## config.mk

```make
export PLATFORM = ihp-sg13g2
export DESIGN_NAME = cfg_load_sequencer
export DESIGN_NICKNAME = d
export VERILOG_FILES = /design/src/rtl/cfg_load_pkg.sv /design/src/rtl/cfg_word_serializer.sv /design/src/rtl/cfg_load_sequencer.sv
export SDC_FILE = /design/constraint.sdc
export NUM_CORES = 1
export LEC_CHECK = 0
export ABC_CLOCK_PERIOD_IN_PS = 1500
export BUFFER_PORTS_ARGS = -buffer_cell sg13g2_buf_2
export CAP_MARGIN = 5
export CORE_AREA = 18 18 115 156
export CTS_CLUSTER_DIAMETER = 50
export DETAILED_ROUTE_END_ITERATION = 10
export DIE_AREA = 0 0 133 174
export MAX_ROUTING_LAYER = Metal4
export PLACE_DENSITY_LB_ADDON = 0.05
export SETUP_SLACK_MARGIN = 0.5
export SYNTH_ARGS = -nofsm -noshare
export SYNTH_HDL_FRONTEND = slang
export SYNTH_HIERARCHICAL = 1
export SYNTH_SLANG_ARGS = --single-unit
```

## constraint.sdc

```tcl
create_clock -name clk -period 1.5 [get_ports clk]
set_clock_uncertainty 0.15 [all_clocks]
set_input_delay 0.225 -clock clk [delete_from_list [all_inputs] [get_ports clk]]
set_output_delay 0.225 -clock clk [all_outputs]
set_load 0.01 [all_outputs]
```

## src/rtl/cfg_load_pkg.sv

```systemverilog
// Shared types and helpers for the configuration load sequencer.
//   state_e    : sequencer FSM states
//   nwords()   : number of upstream words needed to cover one bitstream
//   idx_width(): width of an index over n items, never below 1
package cfg_load_pkg;

  typedef enum logic [1:0] {IDLE, FETCH, SHIFT, CHECK} state_e;

  function automatic int unsigned nwords(int unsigned cfg_size, int unsigned word_w);
    return (cfg_size + word_w - 1) / word_w;
  endfunction

  function automatic int unsigned idx_width(int unsigned n);
    return (n > 1) ? $clog2(n) : 1;
  endfunction

endpackage

```

## src/rtl/cfg_word_serializer.sv

```systemverilog
// Parallel-to-serial stage for one config word.
//   clk, rst : clock, synchronous active-high reset
//   load     : capture data and the number of bits to emit (len)
//   shift    : advance one bit (MSB-first)
//   ser_bit  : current output bit (shift register MSB)
//   last     : the bit currently presented is the final one of this word
module cfg_word_serializer #(
  parameter int unsigned WORD_W = 32,
  parameter int unsigned LEN_W  = $clog2(WORD_W + 1)
) (
  input  logic              clk,
  input  logic              rst,
  input  logic              load,
  input  logic              shift,
  input  logic [LEN_W-1:0]  len,
  input  logic [WORD_W-1:0] data,
  output logic              ser_bit,
  output logic              last
);

  logic [WORD_W-1:0] shreg_q;
  logic [LEN_W-1:0]  cnt_q;
  logic [LEN_W-1:0]  len_q;

  always_ff @(posedge clk) begin
    if (rst) begin
      shreg_q <= '0;
      cnt_q   <= '0;
      len_q   <= '0;
    end else if (load) begin
      shreg_q <= data;
      cnt_q   <= '0;
      len_q   <= len;
    end else if (shift) begin
      shreg_q <= {shreg_q[WORD_W-2:0], 1'b0};
      cnt_q   <= cnt_q + LEN_W'(1);
    end
  end

  assign ser_bit = shreg_q[WORD_W-1];
  assign last    = (cnt_q + LEN_W'(1)) == len_q;

endmodule

```

## src/rtl/cfg_load_sequencer.sv

```systemverilog
// Sequences configuration bitstream loads into an array of bitstream deserializers.
//   clk, rst    : clock, synchronous active-high reset
//   load_req    : start a load of target load_tgt (sampled only while idle)
//   word_valid/word_data/word_ready : upstream config word stream
//   ser_data    : shared serial bit, MSB of the bitstream first
//   ser_valid   : one-hot stream-valid strobe to the selected target
//   tgt_done    : per-target config-done flags
//   busy        : a load is in progress
//   load_done   : one-cycle pulse, load completed and the target confirmed done
//   load_err    : one-cycle pulse, request rejected or target not done after load
//   loaded      : sticky mask of successfully loaded targets
module cfg_load_sequencer
  import cfg_load_pkg::*;
#(
  parameter int unsigned CFG_SIZE = 100,
  parameter int unsigned WORD_W   = 32,
  parameter int unsigned NUM_TGT  = 4,
  // May be widened beyond the minimum; indices >= NUM_TGT are rejected.
  parameter int unsigned TGT_W    = idx_width(NUM_TGT)
) (
  input  logic               clk,
  input  logic               rst,
  input  logic               load_req,
  input  logic [TGT_W-1:0]   load_tgt,
  input  logic               word_valid,
  input  logic [WORD_W-1:0]  word_data,
  output logic               word_ready,
  output logic               ser_data,
  output logic [NUM_TGT-1:0] ser_valid,
  input  logic [NUM_TGT-1:0] tgt_done,
  output logic               busy,
  output logic               load_done,
  output logic               load_err,
  output logic [NUM_TGT-1:0] loaded
);

  localparam int unsigned NW       = nwords(CFG_SIZE, WORD_W);
  localparam int unsigned BIT_W    = $clog2(CFG_SIZE + 1);
  localparam int unsigned WCNT_W   = $clog2(NW + 1);
  localparam int unsigned LEN_W    = $clog2(WORD_W + 1);
  localparam int unsigned LAST_LEN = CFG_SIZE - (NW - 1) * WORD_W;

  state_e             state_q, state_d;
  logic [TGT_W-1:0]   tgt_q, tgt_d;
  logic [BIT_W-1:0]   bit_cnt_q, bit_cnt_d;
  logic [WCNT_W-1:0]  word_cnt_q, word_cnt_d;
  logic [NUM_TGT-1:0] loaded_q, loaded_d;
  logic               load_done_q, done_d;
  logic               load_err_q, err_d;

  logic               ser_load, ser_shift, ser_bit, ser_last;
  logic [LEN_W-1:0]   ser_len;
  logic               req_in_range, req_loaded, sel_done;
  logic [NUM_TGT-1:0] tgt_hot;

  // Index decode done by comparison so out-of-range indices never address the masks.
  always_comb begin
    req_in_range = 1'b0;
    req_loaded   = 1'b0;
    sel_done     = 1'b0;
    tgt_hot      = '0;
    for (int unsigned i = 0; i < NUM_TGT; i++) begin
      if (load_tgt == TGT_W'(i)) begin
        req_in_range = 1'b1;
        req_loaded   = loaded_q[i];
      end
      if (tgt_q == TGT_W'(i)) begin
        sel_done   = tgt_done[i];
        tgt_hot[i] = 1'b1;
      end
    end
  end

  // Final word carries only the remaining bits; its low bits are dropped.
  assign ser_len = (word_cnt_q == WCNT_W'(NW - 1)) ? LEN_W'(LAST_LEN) : LEN_W'(WORD_W);

  always_comb begin
    state_d    = state_q;
    tgt_d      = tgt_q;
    bit_cnt_d  = bit_cnt_q;
    word_cnt_d = word_cnt_q;
    loaded_d   = loaded_q;
    done_d     = 1'b0;
    err_d      = 1'b0;
    word_ready = 1'b0;
    ser_load   = 1'b0;
    ser_shift  = 1'b0;
    case (state_q)
      IDLE: begin
        if (load_req) begin
          // Targets cannot be re-armed without rst, so a reload is an error.
          if (req_in_range && !req_loaded) begin
            tgt_d      = load_tgt;
            bit_cnt_d  = '0;
            word_cnt_d = '0;
            state_d    = FETCH;
          end else begin
            err_d = 1'b1;
          end
        end
      end
      FETCH: begin
        word_ready = 1'b1;
        if (word_valid) begin
          ser_load   = 1'b1;
          word_cnt_d = word_cnt_q + WCNT_W'(1);
          state_d    = SHIFT;
        end
      end
      SHIFT: begin
        ser_shift = 1'b1;
        bit_cnt_d = bit_cnt_q + BIT_W'(1);
        if (bit_cnt_q == BIT_W'(CFG_SIZE - 1)) begin
          state_d = CHECK;
        end else if (ser_last) begin
          state_d = FETCH;
        end
      end
      CHECK: begin
        if (sel_done) begin
          done_d   = 1'b1;
          loaded_d = loaded_q | tgt_hot;
        end else begin
          err_d = 1'b1;
        end
        state_d = IDLE;
      end
      default: state_d = IDLE;
    endcase
  end

  always_ff @(posedge clk) begin
    if (rst) begin
      state_q     <= IDLE;
      tgt_q       <= '0;
      bit_cnt_q   <= '0;
      word_cnt_q  <= '0;
      loaded_q    <= '0;
      load_done_q <= 1'b0;
      load_err_q  <= 1'b0;
    end else begin
      state_q     <= state_d;
      tgt_q       <= tgt_d;
      bit_cnt_q   <= bit_cnt_d;
      word_cnt_q  <= word_cnt_d;
      loaded_q    <= loaded_d;
      load_done_q <= done_d;
      load_err_q  <= err_d;
    end
  end

  cfg_word_serializer #(
    .WORD_W (WORD_W),
    .LEN_W  (LEN_W)
  ) u_ser (
    .clk     (clk),
    .rst     (rst),
    .load    (ser_load),
    .shift   (ser_shift),
    .len     (ser_len),
    .data    (word_data),
    .ser_bit (ser_bit),
    .last    (ser_last)
  );

  assign busy      = (state_q != IDLE);
  assign ser_valid = (state_q == SHIFT) ? tgt_hot : '0;
  assign ser_data  = (state_q == SHIFT) & ser_bit;
  assign load_done = load_done_q;
  assign load_err  = load_err_q;
  assign loaded    = loaded_q;

endmodule

```

==> results of run 1 <==
[layout by cell type, fill, tap and decap left out, types with 3 or more instances in the layout]
cell type       n
dfrbpq_1       52
mux2_1          9
nand3_1         3
or2_1           4
nor2b_2         4
buf_2          62
and2_1          4
nand2_2         7
nor3_1         10
a21oi_1         8
nor3_2          6
buf_1          53
nand2b_1       43
buf_4           4
xor2_1          4
a21oi_2        66
buf_8          45
nand4_1         6
tielo           4
nand3b_1        3
nand2_1        42
xnor2_1         7
nand2b_2        3
nor2b_1         4
nor2_1         22
o21ai_1        17
inv_1          13
tiehi          64
dlygate4sd3_1  36
nor2_2         28
buf_16         23
dfrbpq_2       12
[final cells by class]
| cell class | instances | area, sq um | share of cell area (%) |
|---|---|---|---|
| Multi-Input combinational cell | 311 | 3480 | 31.8 |
| Timing Repair Buffer | 193 | 3210 | 29.4 |
| Sequential cell | 64 | 3160 | 28.9 |
| Tie cell | 68 | 494 | 4.52 |
| Clock buffer | 30 | 486 | 4.45 |
| Inverter | 15 | 99.8 | 0.913 |
[layer usage]
layer   vias up  global-route usage [%]
Metal3       94                    10.9
Metal1     1909                       -
Metal2     1598                    23.4
Metal5        -                       -
Metal4        0                   0.602
[power by group through the flow]
stage	clock, W	sequential, W	combinational [W]
finish	0.00142	0.00241	0.000670
global route	0.00153	0.00241	0.000713
CTS	0.00144	0.00241	0.000519
detailed placement	0	0.00243	0.000292
global placement	0	0.00243	0.000289
floorplan	0	0.00242	0.000199
[cells in the mapped netlist]
master | number | share of area (%)
nand2b_2 | 1 | 0.23
nor3_2 | 1 | 0.26
xnor2_1 | 7 | 1.6
mux2_1 | 9 | 2.6
nand3b_1 | 3 | 0.60
xor2_1 | 4 | 0.91
nand2b_1 | 45 | 6.4
buf_8 | 2 | 0.74
a22oi_1 | 2 | 0.34
a21oi_1 | 74 | 11
buf_1 | 14 | 1.6
nor2b_1 | 8 | 1.1
nand4_1 | 6 | 1.0
tielo | 1 | 0.11
nand3_1 | 3 | 0.43
a221oi_1 | 1 | 0.23
o21ai_1 | 17 | 2.4
mux2_2 | 1 | 0.31
tiehi | 2 | 0.23
inv_1 | 15 | 1.3
nor2_1 | 50 | 5.7
or2_1 | 5 | 0.71
and2_1 | 4 | 0.57
nor4_1 | 3 | 0.51
buf_2 | 10 | 1.4
and4_1 | 1 | 0.23
nor3_1 | 15 | 2.1
nand2_1 | 49 | 5.6
dfrbpq_1 | 64 | 49
mux4_1 | 2 | 1.2
[critical path, cell delays in order, from the launching register on]
cell and delay (ns):
dfrbpq_2 0.19, buf_8 0.08, buf_8 0.07, buf_1 0.08, buf_8 0.08, buf_8 0.07
nand2b_2 0.11, o21ai_1 0.12, buf_2 0.13, nand4_1 0.14, mux2_1 0.17
[registers in the layout, indices dropped and copies added, names as in the netlist]
signal         cells
state_q            2
u_ser/len_q        6
load_done          1
bit_cnt_q          7
loaded             4
u_ser/shreg_q     32
word_cnt_q         3
tgt_q              2
load_err           1
u_ser/cnt_q        6
[cells by family after synthesis]
kind of cell / Yosys count / share of synthesized area [%]
simple gates: 194 / 25.5
compound gates: 94 / 13.5
flops: 64 / 49.1
buf+inv: 41 / 5.03
mux: 12 / 4.06
xor+xnor: 11 / 2.50
other cells: 3 / 0.341
[final timing paths]
check / start / endpoint / slack (ns) / cells past startpoint
max: state_q[0] / bit_cnt_q[3] / 0.008 / 10
min: rst / bit_cnt_q[0] / 0.04 / 3
max reg2reg: state_q[0] / bit_cnt_q[3] / 0.008 / 10
min reg2reg: u_ser/len_q[5] / u_ser/len_q[5] / 0.16 / 2
[per-stage QoR]
step / instances / hold slack [ns] / setup TNS [ns]
3_5_place_dp: 555 / 0.158 / 0
4_1_cts: 664 / 0.00336 / 0
6_report: 681 / 0.0371 / 0
5_1_grt: 681 / 0.0311 / -0.139
3_3_place_gp: 555 / 0.148 / 0
2_1_floorplan: 484 / 0.132 / 0
[what timing repair did]
item | CTS | global route
hold endpoints to repair | 35 | 0
gates resized for setup | 144 | 108
setup endpoints to repair | 74 | 76
setup buffers | 43 | 17
pin swaps | 34 | 32
hold buffers | 36 | 0
==> results.ini, run 1 <==
[drt]
top_layer=Metal4
ant_nets=0
dr.pass1.iters=4
wire_per_inst_um=22.2
wl_metal4_um=697
via_per_inst=5.29
totalWireLength_um=15100
drtIter0Drc=164
routed-wl-metal3_um=5150
vias=3601
wl_metal2_um=9250
drc=0

[outcome]
violations=fanout limit
status=finished with violations

[sta]
setup_viol=0
finalHoldViolCount=0
fmax_mhz=670
period_share_pct=99.5
max_slew.worst_pin.slew_ns=0.256
relSlewSlack_pct=89.8
final_max_slew_viol_count=0
rsz0062_at_grt=true
drv_fanout=1
min_period_ns=1.49
fin_ws_ns=0.00788

[pwr]
switching_share_pct=18.0
leakage_nw=267
power_frac_comb_pct=14.9
p_int_w=0.00369
switchingPower_w=0.000808
pwr-share-seq_pct=53.6
vdd_drop_max_v=0.00340
p_clk_share_pct=31.5
total_power_w=0.00450
powerDensity_nw_per_um2=412

[floorplan]
die_y_um=174
pin_count=55
die_x_um=133
fp.dieArea_sq_um=23100
tap_cells=0
coreArea_sq_um=13100
num_rows=36
start_util_pct=48.6

[finish]
layout.nets=712
utilization_pct=83.2
stdcell_area_sq_um=10900
drive_above_1_share_pct=39.1
antenna_cells=0
area_growth_pct=71.1
fill_cells=431

[global_routing]
gr-total-overflow=0
antenna_found_initial=0
grt_max_degree=17
grt_usage_pct=11.5
grt_pass1_wl_um=21900
grt_pass1_vias=3556

[yosys]
post_synth.cell_area_avg_sq_um=15.2
seq_area_frac_synth_pct=49.1
syn_inst=419
synth_warnings=4
ys_ff_latch=64
syn_area_sq_um=6380
synth_cell_types=30

[placed_design]
portBuffers=54
gp_congestion=0.601
pre_cts_ws_ns=0.0231
dpl.hpwl_um=8310
placed_area_sq_um=7490

[worst_setup_path]
worstSetupPathType=flop to flop
startpoint_type=flop
crit_fanout=6
worstPathRequired_ns=1.57
crit_arrival_ns=1.56
crit_path_end_kind=flop

[cts]
clock_sinks=64
clockRootBuffer=buf_4
cts_buffer_depth=2
clock_latency_ns=0.34
cts_tree=built
path_clk_slew_ns=0.03
htree_levels=4
cts_buffers=17

[run]
drv_cap=0

[worst_hold_path]
min_path_type=primary input to flop

No activity file was read; power rests on OpenSTA's default activity.
==> inputs of run 2 (changes only) <==
- CORE_AREA: 18 18 115 156 -> 18 18 106 144
- DIE_AREA: 0 0 133 174 -> 0 0 124 162
- SYNTH_HIERARCHICAL: 1 -> not set
==> results.ini, run 2 <==
[pwr]
p_clk_share_pct=33.1  ; +1.6 points
powerDensity_nw_per_um2=479  ; +16%
total_power_w=0.00416  ; -7.6%
pwr-share-seq_pct=54.7  ; +1.1 points
switching_share_pct=17.6  ; -0.37 points
p_int_w=0.00343  ; -7.2%
switchingPower_w=0.000731  ; -9.5%
leakage_nw=226  ; -15%
vdd_drop_max_v=0.00589  ; +73%
power_frac_comb_pct=12.2  ; -2.7 points

[global_routing]
antenna_found_initial=0  ; unchanged
gr-total-overflow=0  ; unchanged
grt_pass1_vias=2860  ; -20%
grt_usage_pct=11.3  ; -0.21 points
grt_pass1_wl_um=18200  ; -17%
grt_max_degree=17  ; unchanged

[sta]
max_slew.worst_pin.slew_ns=0.198  ; -0.0585 ns
relSlewSlack_pct=92.1  ; +2.3 points
drv_fanout=1  ; unchanged
fin_ws_ns=0.171  ; +0.163 ns
rsz0062_at_grt=true
setup_viol=0  ; unchanged
finalHoldViolCount=0  ; unchanged
fmax_mhz=752  ; +12%
final.setup.tns_ns=0  ; unchanged
period_share_pct=88.6  ; -11 points
final_max_slew_viol_count=0  ; unchanged
min_period_ns=1.33  ; -0.163 ns

[worst_setup_path]
crit_fanout=4  ; -2
startpoint_type=flop
cpMaxStageDelayCell=dfrbpq_2
critPathBufInv=3  ; -3
worstPathRequired_ns=1.12  ; -0.45 ns
crit_arrival_ns=0.95  ; -0.61 ns
worstSetupPathType=flop to primary output
slowest_delay_ns=0.20  ; about the same
cp.depth=5  ; -5
crit_path_end_kind=primary output
crit_top_cell=buf_2
r2r_cells=9  ; -1
path_cells=buf_2 > inv_4 > nor2_2 > and2_1 > buf_2
cp_top_family=buffers and inverters

[yosys]
syn_area_sq_um=5280  ; -17%
synth_area_leaders=dfrbpq_1 56%, a21oi_1 7.2%, a22oi_1 7.0%
synth_top_area_cell=dfrbpq_1
seq_area_frac_synth_pct=55.7  ; +6.6 points
synth_cell_types=31  ; +3.3%
yosysTopAreaCellShare_pct=55.7  ; +6.6 points
ys_top_cells_by_count=60 x dfrbpq_1, 47 x nand2_1, 42 x a21oi_1, 34 x a22oi_1, 18 x nor2_1
post_synth.cell_area_avg_sq_um=17.2  ; +13%
synth_most_common_cell=dfrbpq_1
syn_inst=307  ; -27%
ys_ff_latch=60  ; -6.3%
synthFlopType=dfrbpq_1
synth_warnings=1  ; -3

[cts]
path_clk_slew_ns=0.03  ; about the same
htree_levels=4  ; unchanged
clock_latency_ns=0.33  ; about the same
cts_buffers=17  ; unchanged
cts_buffer_depth=2  ; unchanged
clock_sinks=60  ; -6.3%
clockRootBuffer=buf_4
cts_tree=built

[drt]
dr.pass1.iters=4  ; unchanged
wire_per_inst_um=22.1  ; -0.47%
via_per_inst=5.35  ; +1.2%
drc=0  ; unchanged
vias=2960  ; -18%
drtIter0Drc=157  ; -4.3%
ant_nets=0  ; unchanged
totalWireLength_um=12200  ; -19%

[floorplan]
num_rows=33  ; -8.3%
pin_count=55  ; unchanged
die_x_um=124  ; -6.8%
coreArea_sq_um=10900  ; -17%
fp.dieArea_sq_um=20100  ; -13%
die_y_um=162  ; -6.9%
start_util_pct=48.5  ; -0.16 points
tap_cells=0  ; unchanged

[finish]
utilization_pct=79.7  ; -3.6 points
largest_reg_flops=32  ; unchanged
layout_commonest_cell=buf_2
mostFrequentLayoutCells=66 x buf_2, 60 x tiehi, 50 x dfrbpq_1, 48 x buf_1, 47 x buf_8
antenna_cells=0  ; unchanged
fin_cells=553  ; -19%
layout.nets=582  ; -18%
drive_above_1_share_pct=36.2  ; -2.9 points
top_register=u_ser.shreg_q
area_growth_pct=64.3
reg.largest.list=u_ser.shreg_q x32, bit_cnt_q x7, u_ser.cnt_q x6

[outcome]
status=finished with violations
violations=fanout limit

[placed_design]
portBuffers=54  ; unchanged
gp_congestion=0.630  ; +4.9%
dp.cells=434  ; -22%
pre_cts_ws_ns=0.0934  ; +0.0703 ns
dpl.hpwl_um=7710  ; -7.3%

[worst_hold_path]
hold_path_depth=3  ; unchanged
min_path_type=primary input to flop

[run]
drv_cap=0  ; unchanged

## run 2: changes by cell type after synthesis, sizes merged, moves of 3 or more
cell | before | now
nor3 | 16 | 12
dfrbpq | 64 | 60
inv | 15 | 10
xnor2 | 7 | 1
mux2 | 10 | 2
a22oi | 2 | 34
a21oi | 74 | 42
xor2 | 4 | 9
nand2b | 46 | 5
nor2 | 50 | 20
buf | 26 | 20
nand3 | 3 | 6
o21ai | 17 | 9
## run 2: layer usage
metal	vias to the layer above	wire, um	GRT usage (%)
Metal2	1310	7370	23.8
Metal3	91	4280	10.5
Metal4	0	548	0
Metal5	-	0	-
Metal1	1559	-	-
## run 2: path summary, 6_finish.rpt
path                           from                end  slack [ns]
setup / recovery         state_q[1]           ser_data        0.17
setup reg to reg         state_q[0]     u_ser.cnt_q[3]        0.24
hold reg to reg   u_ser.shreg_q[31]  u_ser.shreg_q[31]        0.15
hold / removal           word_valid         state_q[1]        0.02
## run 2: worst reg2reg max path: cells and delay by family (launching register included)
| family | cells | stage delay [ns] |
|---|---|---|
| AND/OR/NAND/NOR | 4 | 0.33 |
| buffers and inverters | 4 | 0.35 |
| flip-flops | 1 | 0.19 |
| XOR/XNOR | 1 | 0.11 |
## run 2: cells by family after synthesis
family | synth area share, %
AND/OR/NAND/NOR | 17.9
AO/OA/AOI/OAI | 16.8
flip-flops | 55.7
buffers and inverters | 4.57
XOR/XNOR | 2.75
multiplexers | 2.16
other | 0.137
## run 2: final cells by class
class	instances	area, sq um
Fill cell	403	2220
Multi-Input combinational cell	216	2370
Sequential cell	60	2960
Clock buffer	28	472
Clock inverter	4	21.8
Inverter	10	76.2
Timing Repair Buffer	175	2350
Tie cell	60	435
## run 2: power groups by stage
stage          combinational, W  clock (W)  sequential (W)
2_1_floorplan          0.000223          0         0.00228
3_3_place_gp           0.000267          0         0.00229
3_5_place_dp           0.000270          0         0.00229
4_1_cts                0.000412    0.00140         0.00227
5_1_grt                0.000544    0.00147         0.00228
6_report               0.000505    0.00138         0.00227
## run 2: stage by stage
stage          cell area, sq um  hold slack, ns
4_1_cts                    8150         0.00229
6_report                   8680          0.0207
3_5_place_dp               6440           0.146
3_3_place_gp               6440           0.140
5_1_grt                    8680          0.0119
2_1_floorplan              6060           0.127
## run 2: what timing repair did
item / CTS / global route
setup buffers: 31 / 21
endpoints found under the hold margin: 34 / 0
hold buffers: 35 / 0
pin swaps: 21 / 18
endpoints found under the setup margin: 69 / 73
resized for setup: 79 / 46
==> inputs of run 3 (changes only) <==
- ABC_CLOCK_PERIOD_IN_PS: 1500 -> 1160
- clock period: 1.5 -> 1.16 ns (I/O delays scaled with it)
==> results.ini, run 3 (synthesis gave the netlist of run 2 again) <==
[floorplan]
start_util_pct=48.5  ; unchanged
coreArea_sq_um=10900  ; unchanged
num_rows=33  ; unchanged
fp.dieArea_sq_um=20100  ; unchanged
tap_cells=0  ; unchanged
die_x_um=124  ; unchanged
pin_count=55  ; unchanged
die_y_um=162  ; unchanged

[pwr]
power_frac_comb_pct=11.7  ; -0.5 points
switchingPower_w=0.000939  ; +28%
powerDensity_nw_per_um2=640  ; +34%
p_clk_share_pct=33.3  ; +0.2 points
switching_share_pct=17.6  ; +0.020 points
total_power_w=0.00533  ; +28%
pwr-share-seq_pct=55.0  ; +0.3 points
vdd_drop_max_v=0.0137  ; +130%
p_int_w=0.00439  ; +28%
leakage_nw=230  ; +1.8%

[sta]
relSlewSlack_pct=91.1  ; -0.99 points
final.setup.tns_ns=-3.23  ; -3.23 ns
drv_fanout=1  ; unchanged
setup_viol=58  ; +58
min_period_ns=1.30
fmax_mhz=769
finalHoldViolCount=32  ; +32
max_slew.worst_pin.slew_ns=0.223  ; +0.0247 ns
fin_ws_ns=-0.141  ; -0.312 ns
final_max_slew_viol_count=0  ; unchanged
period_share_pct=112
rsz0062_at_grt=true
hold_ws_ns=-0.0962  ; -0.117 ns

[cts]
clockRootBuffer=buf_4
path_clk_slew_ns=0.03  ; about the same
cts_buffers=17  ; unchanged
clock_sinks=60  ; unchanged
cts_tree=built
cts_buffer_depth=2  ; unchanged
htree_levels=4  ; unchanged
clock_latency_ns=0.33  ; about the same

[finish]
layout_commonest_cell=buf_2
layout.nets=568  ; -2.4%
largest_reg_flops=32  ; unchanged
reg.largest.list=u_ser.shreg_q x32, bit_cnt_q x7, u_ser.cnt_q x6
utilization_pct=76.4  ; -3.2 points
drive_above_1_share_pct=39.7  ; +3.5 points
area_growth_pct=57.7
top_register=u_ser.shreg_q
mostFrequentLayoutCells=71 x buf_2, 67 x buf_1, 60 x tiehi, 51 x dfrbpq_1, 41 x buf_8
antenna_cells=0  ; unchanged

[worst_hold_path]
worstHoldStart=word_data[5]
hold_path_depth=3  ; unchanged
min_path_type=primary input to flop
hold_end=u_ser.shreg_q[5]

[global_routing]
grt_pass1_wl_um=18300  ; +0.43%
gr-total-overflow=0  ; unchanged
grt_usage_pct=11.3  ; about the same
antenna_found_initial=0  ; unchanged
grt_pass1_vias=2947  ; +3.0%
grt_max_degree=17  ; unchanged

[worst_setup_path]
timing.rr.start=state_q[0]
crit_fanout=3  ; -1
crit_path_end_kind=flop
startpoint_type=flop
r2r_cells=10  ; +1
worstPathRequired_ns=1.21  ; +0.09 ns
reg2reg_to=u_ser.cnt_q[3]
rrSetupSlack_ns=-0.14  ; -0.38 ns
worstSetupPathType=flop to flop
crit_arrival_ns=1.35  ; +0.40 ns

[outcome]
status=finished with violations
violations=hold timing, fanout limit, setup timing

[drt]
via_per_inst=5.20  ; -2.8%
drtIter0Drc=129  ; -18%
totalWireLength_um=11500  ; -5.8%
dr.pass1.iters=4  ; unchanged
vias=2805  ; -5.2%
ant_nets=0  ; unchanged
drc=0  ; unchanged
wire_per_inst_um=21.3  ; -3.4%

[placed_design]
gp_congestion=0.613  ; -2.7%
dpl.hpwl_um=8100  ; +5.1%
portBuffers=54  ; unchanged

[run]
drv_cap=0  ; unchanged

run 3: repair_timing:
action | 4_1_cts | 5_1_grt
gates resized for setup | 79 | 15
endpoints found under the setup margin | 73 | 73
pin swaps | 30 | 13
endpoints found under the hold margin | 34 | 35
setup buffers | 37 | 7
run 3: area by class of cell:
type / instances / area, sq um
clock buffer: 28 / 472
clock inverter: 4 / 21.8
fill: 456 / 2570
inverter: 10 / 74.4
multi-input combinational: 216 / 2440
sequential: 60 / 2960
tie: 60 / 435
timing repair buffer: 161 / 1930
run 3: stage by stage:
stage	setup WS [ns]	cell area [sq um]	cells
after floorplan	-0.0451	6130	366
after global placement	-0.142	6860	462
after detailed placement	-0.175	6860	462
after CTS	-0.138	8190	531
after global routing	-0.221	8330	539
final	-0.141	8330	539
run 3: worst max-delay path, cell delays in order, from the launching register on:
cell,delay [ns]
dfrbpq_2,0.19
nand2b_1,0.11
buf_1,0.09
buf_1,0.06
buf_2,0.08
nor2_2,0.07
buf_1,0.11
buf_1,0.09
nand2_2,0.05
xor2_1,0.11
nor3_2,0.07
run 3: how the worst max path moves through the flow:
stage                      from             end  slack, ns
detailed placement  load_tgt[0]    bit_cnt_q[3]      -0.18
CTS                  state_q[1]        ser_data      -0.14
global placement    load_tgt[0]    bit_cnt_q[3]      -0.14
floorplan             loaded[3]    bit_cnt_q[4]      -0.05
finish               state_q[0]  u_ser.cnt_q[3]      -0.14
global route         state_q[0]  u_ser.cnt_q[3]      -0.22
run 3: power by group through the flow:
stage / logic, W / clock network [W] / registers, W
global route: 0.000672 / 0.00190 / 0.00294
global placement: 0.000427 / 0 / 0.00296
floorplan: 0.000297 / 0 / 0.00295
CTS: 0.000585 / 0.00180 / 0.00293
finish: 0.000623 / 0.00178 / 0.00293
detailed placement: 0.000431 / 0 / 0.00296
run 3: per-layer routing:
layer / wire (um) / part of all wire, % / GRT usage (%) / vias to the layer above
Metal1: - / - / - / 1536
Metal2: 6870 / 60 / 23.5 / 1215
Metal3: 4230 / 37 / 10.7 / 54
Metal4: 388 / 3.4 / 0.118 / 0
Metal5: 0 / 0 / - / -
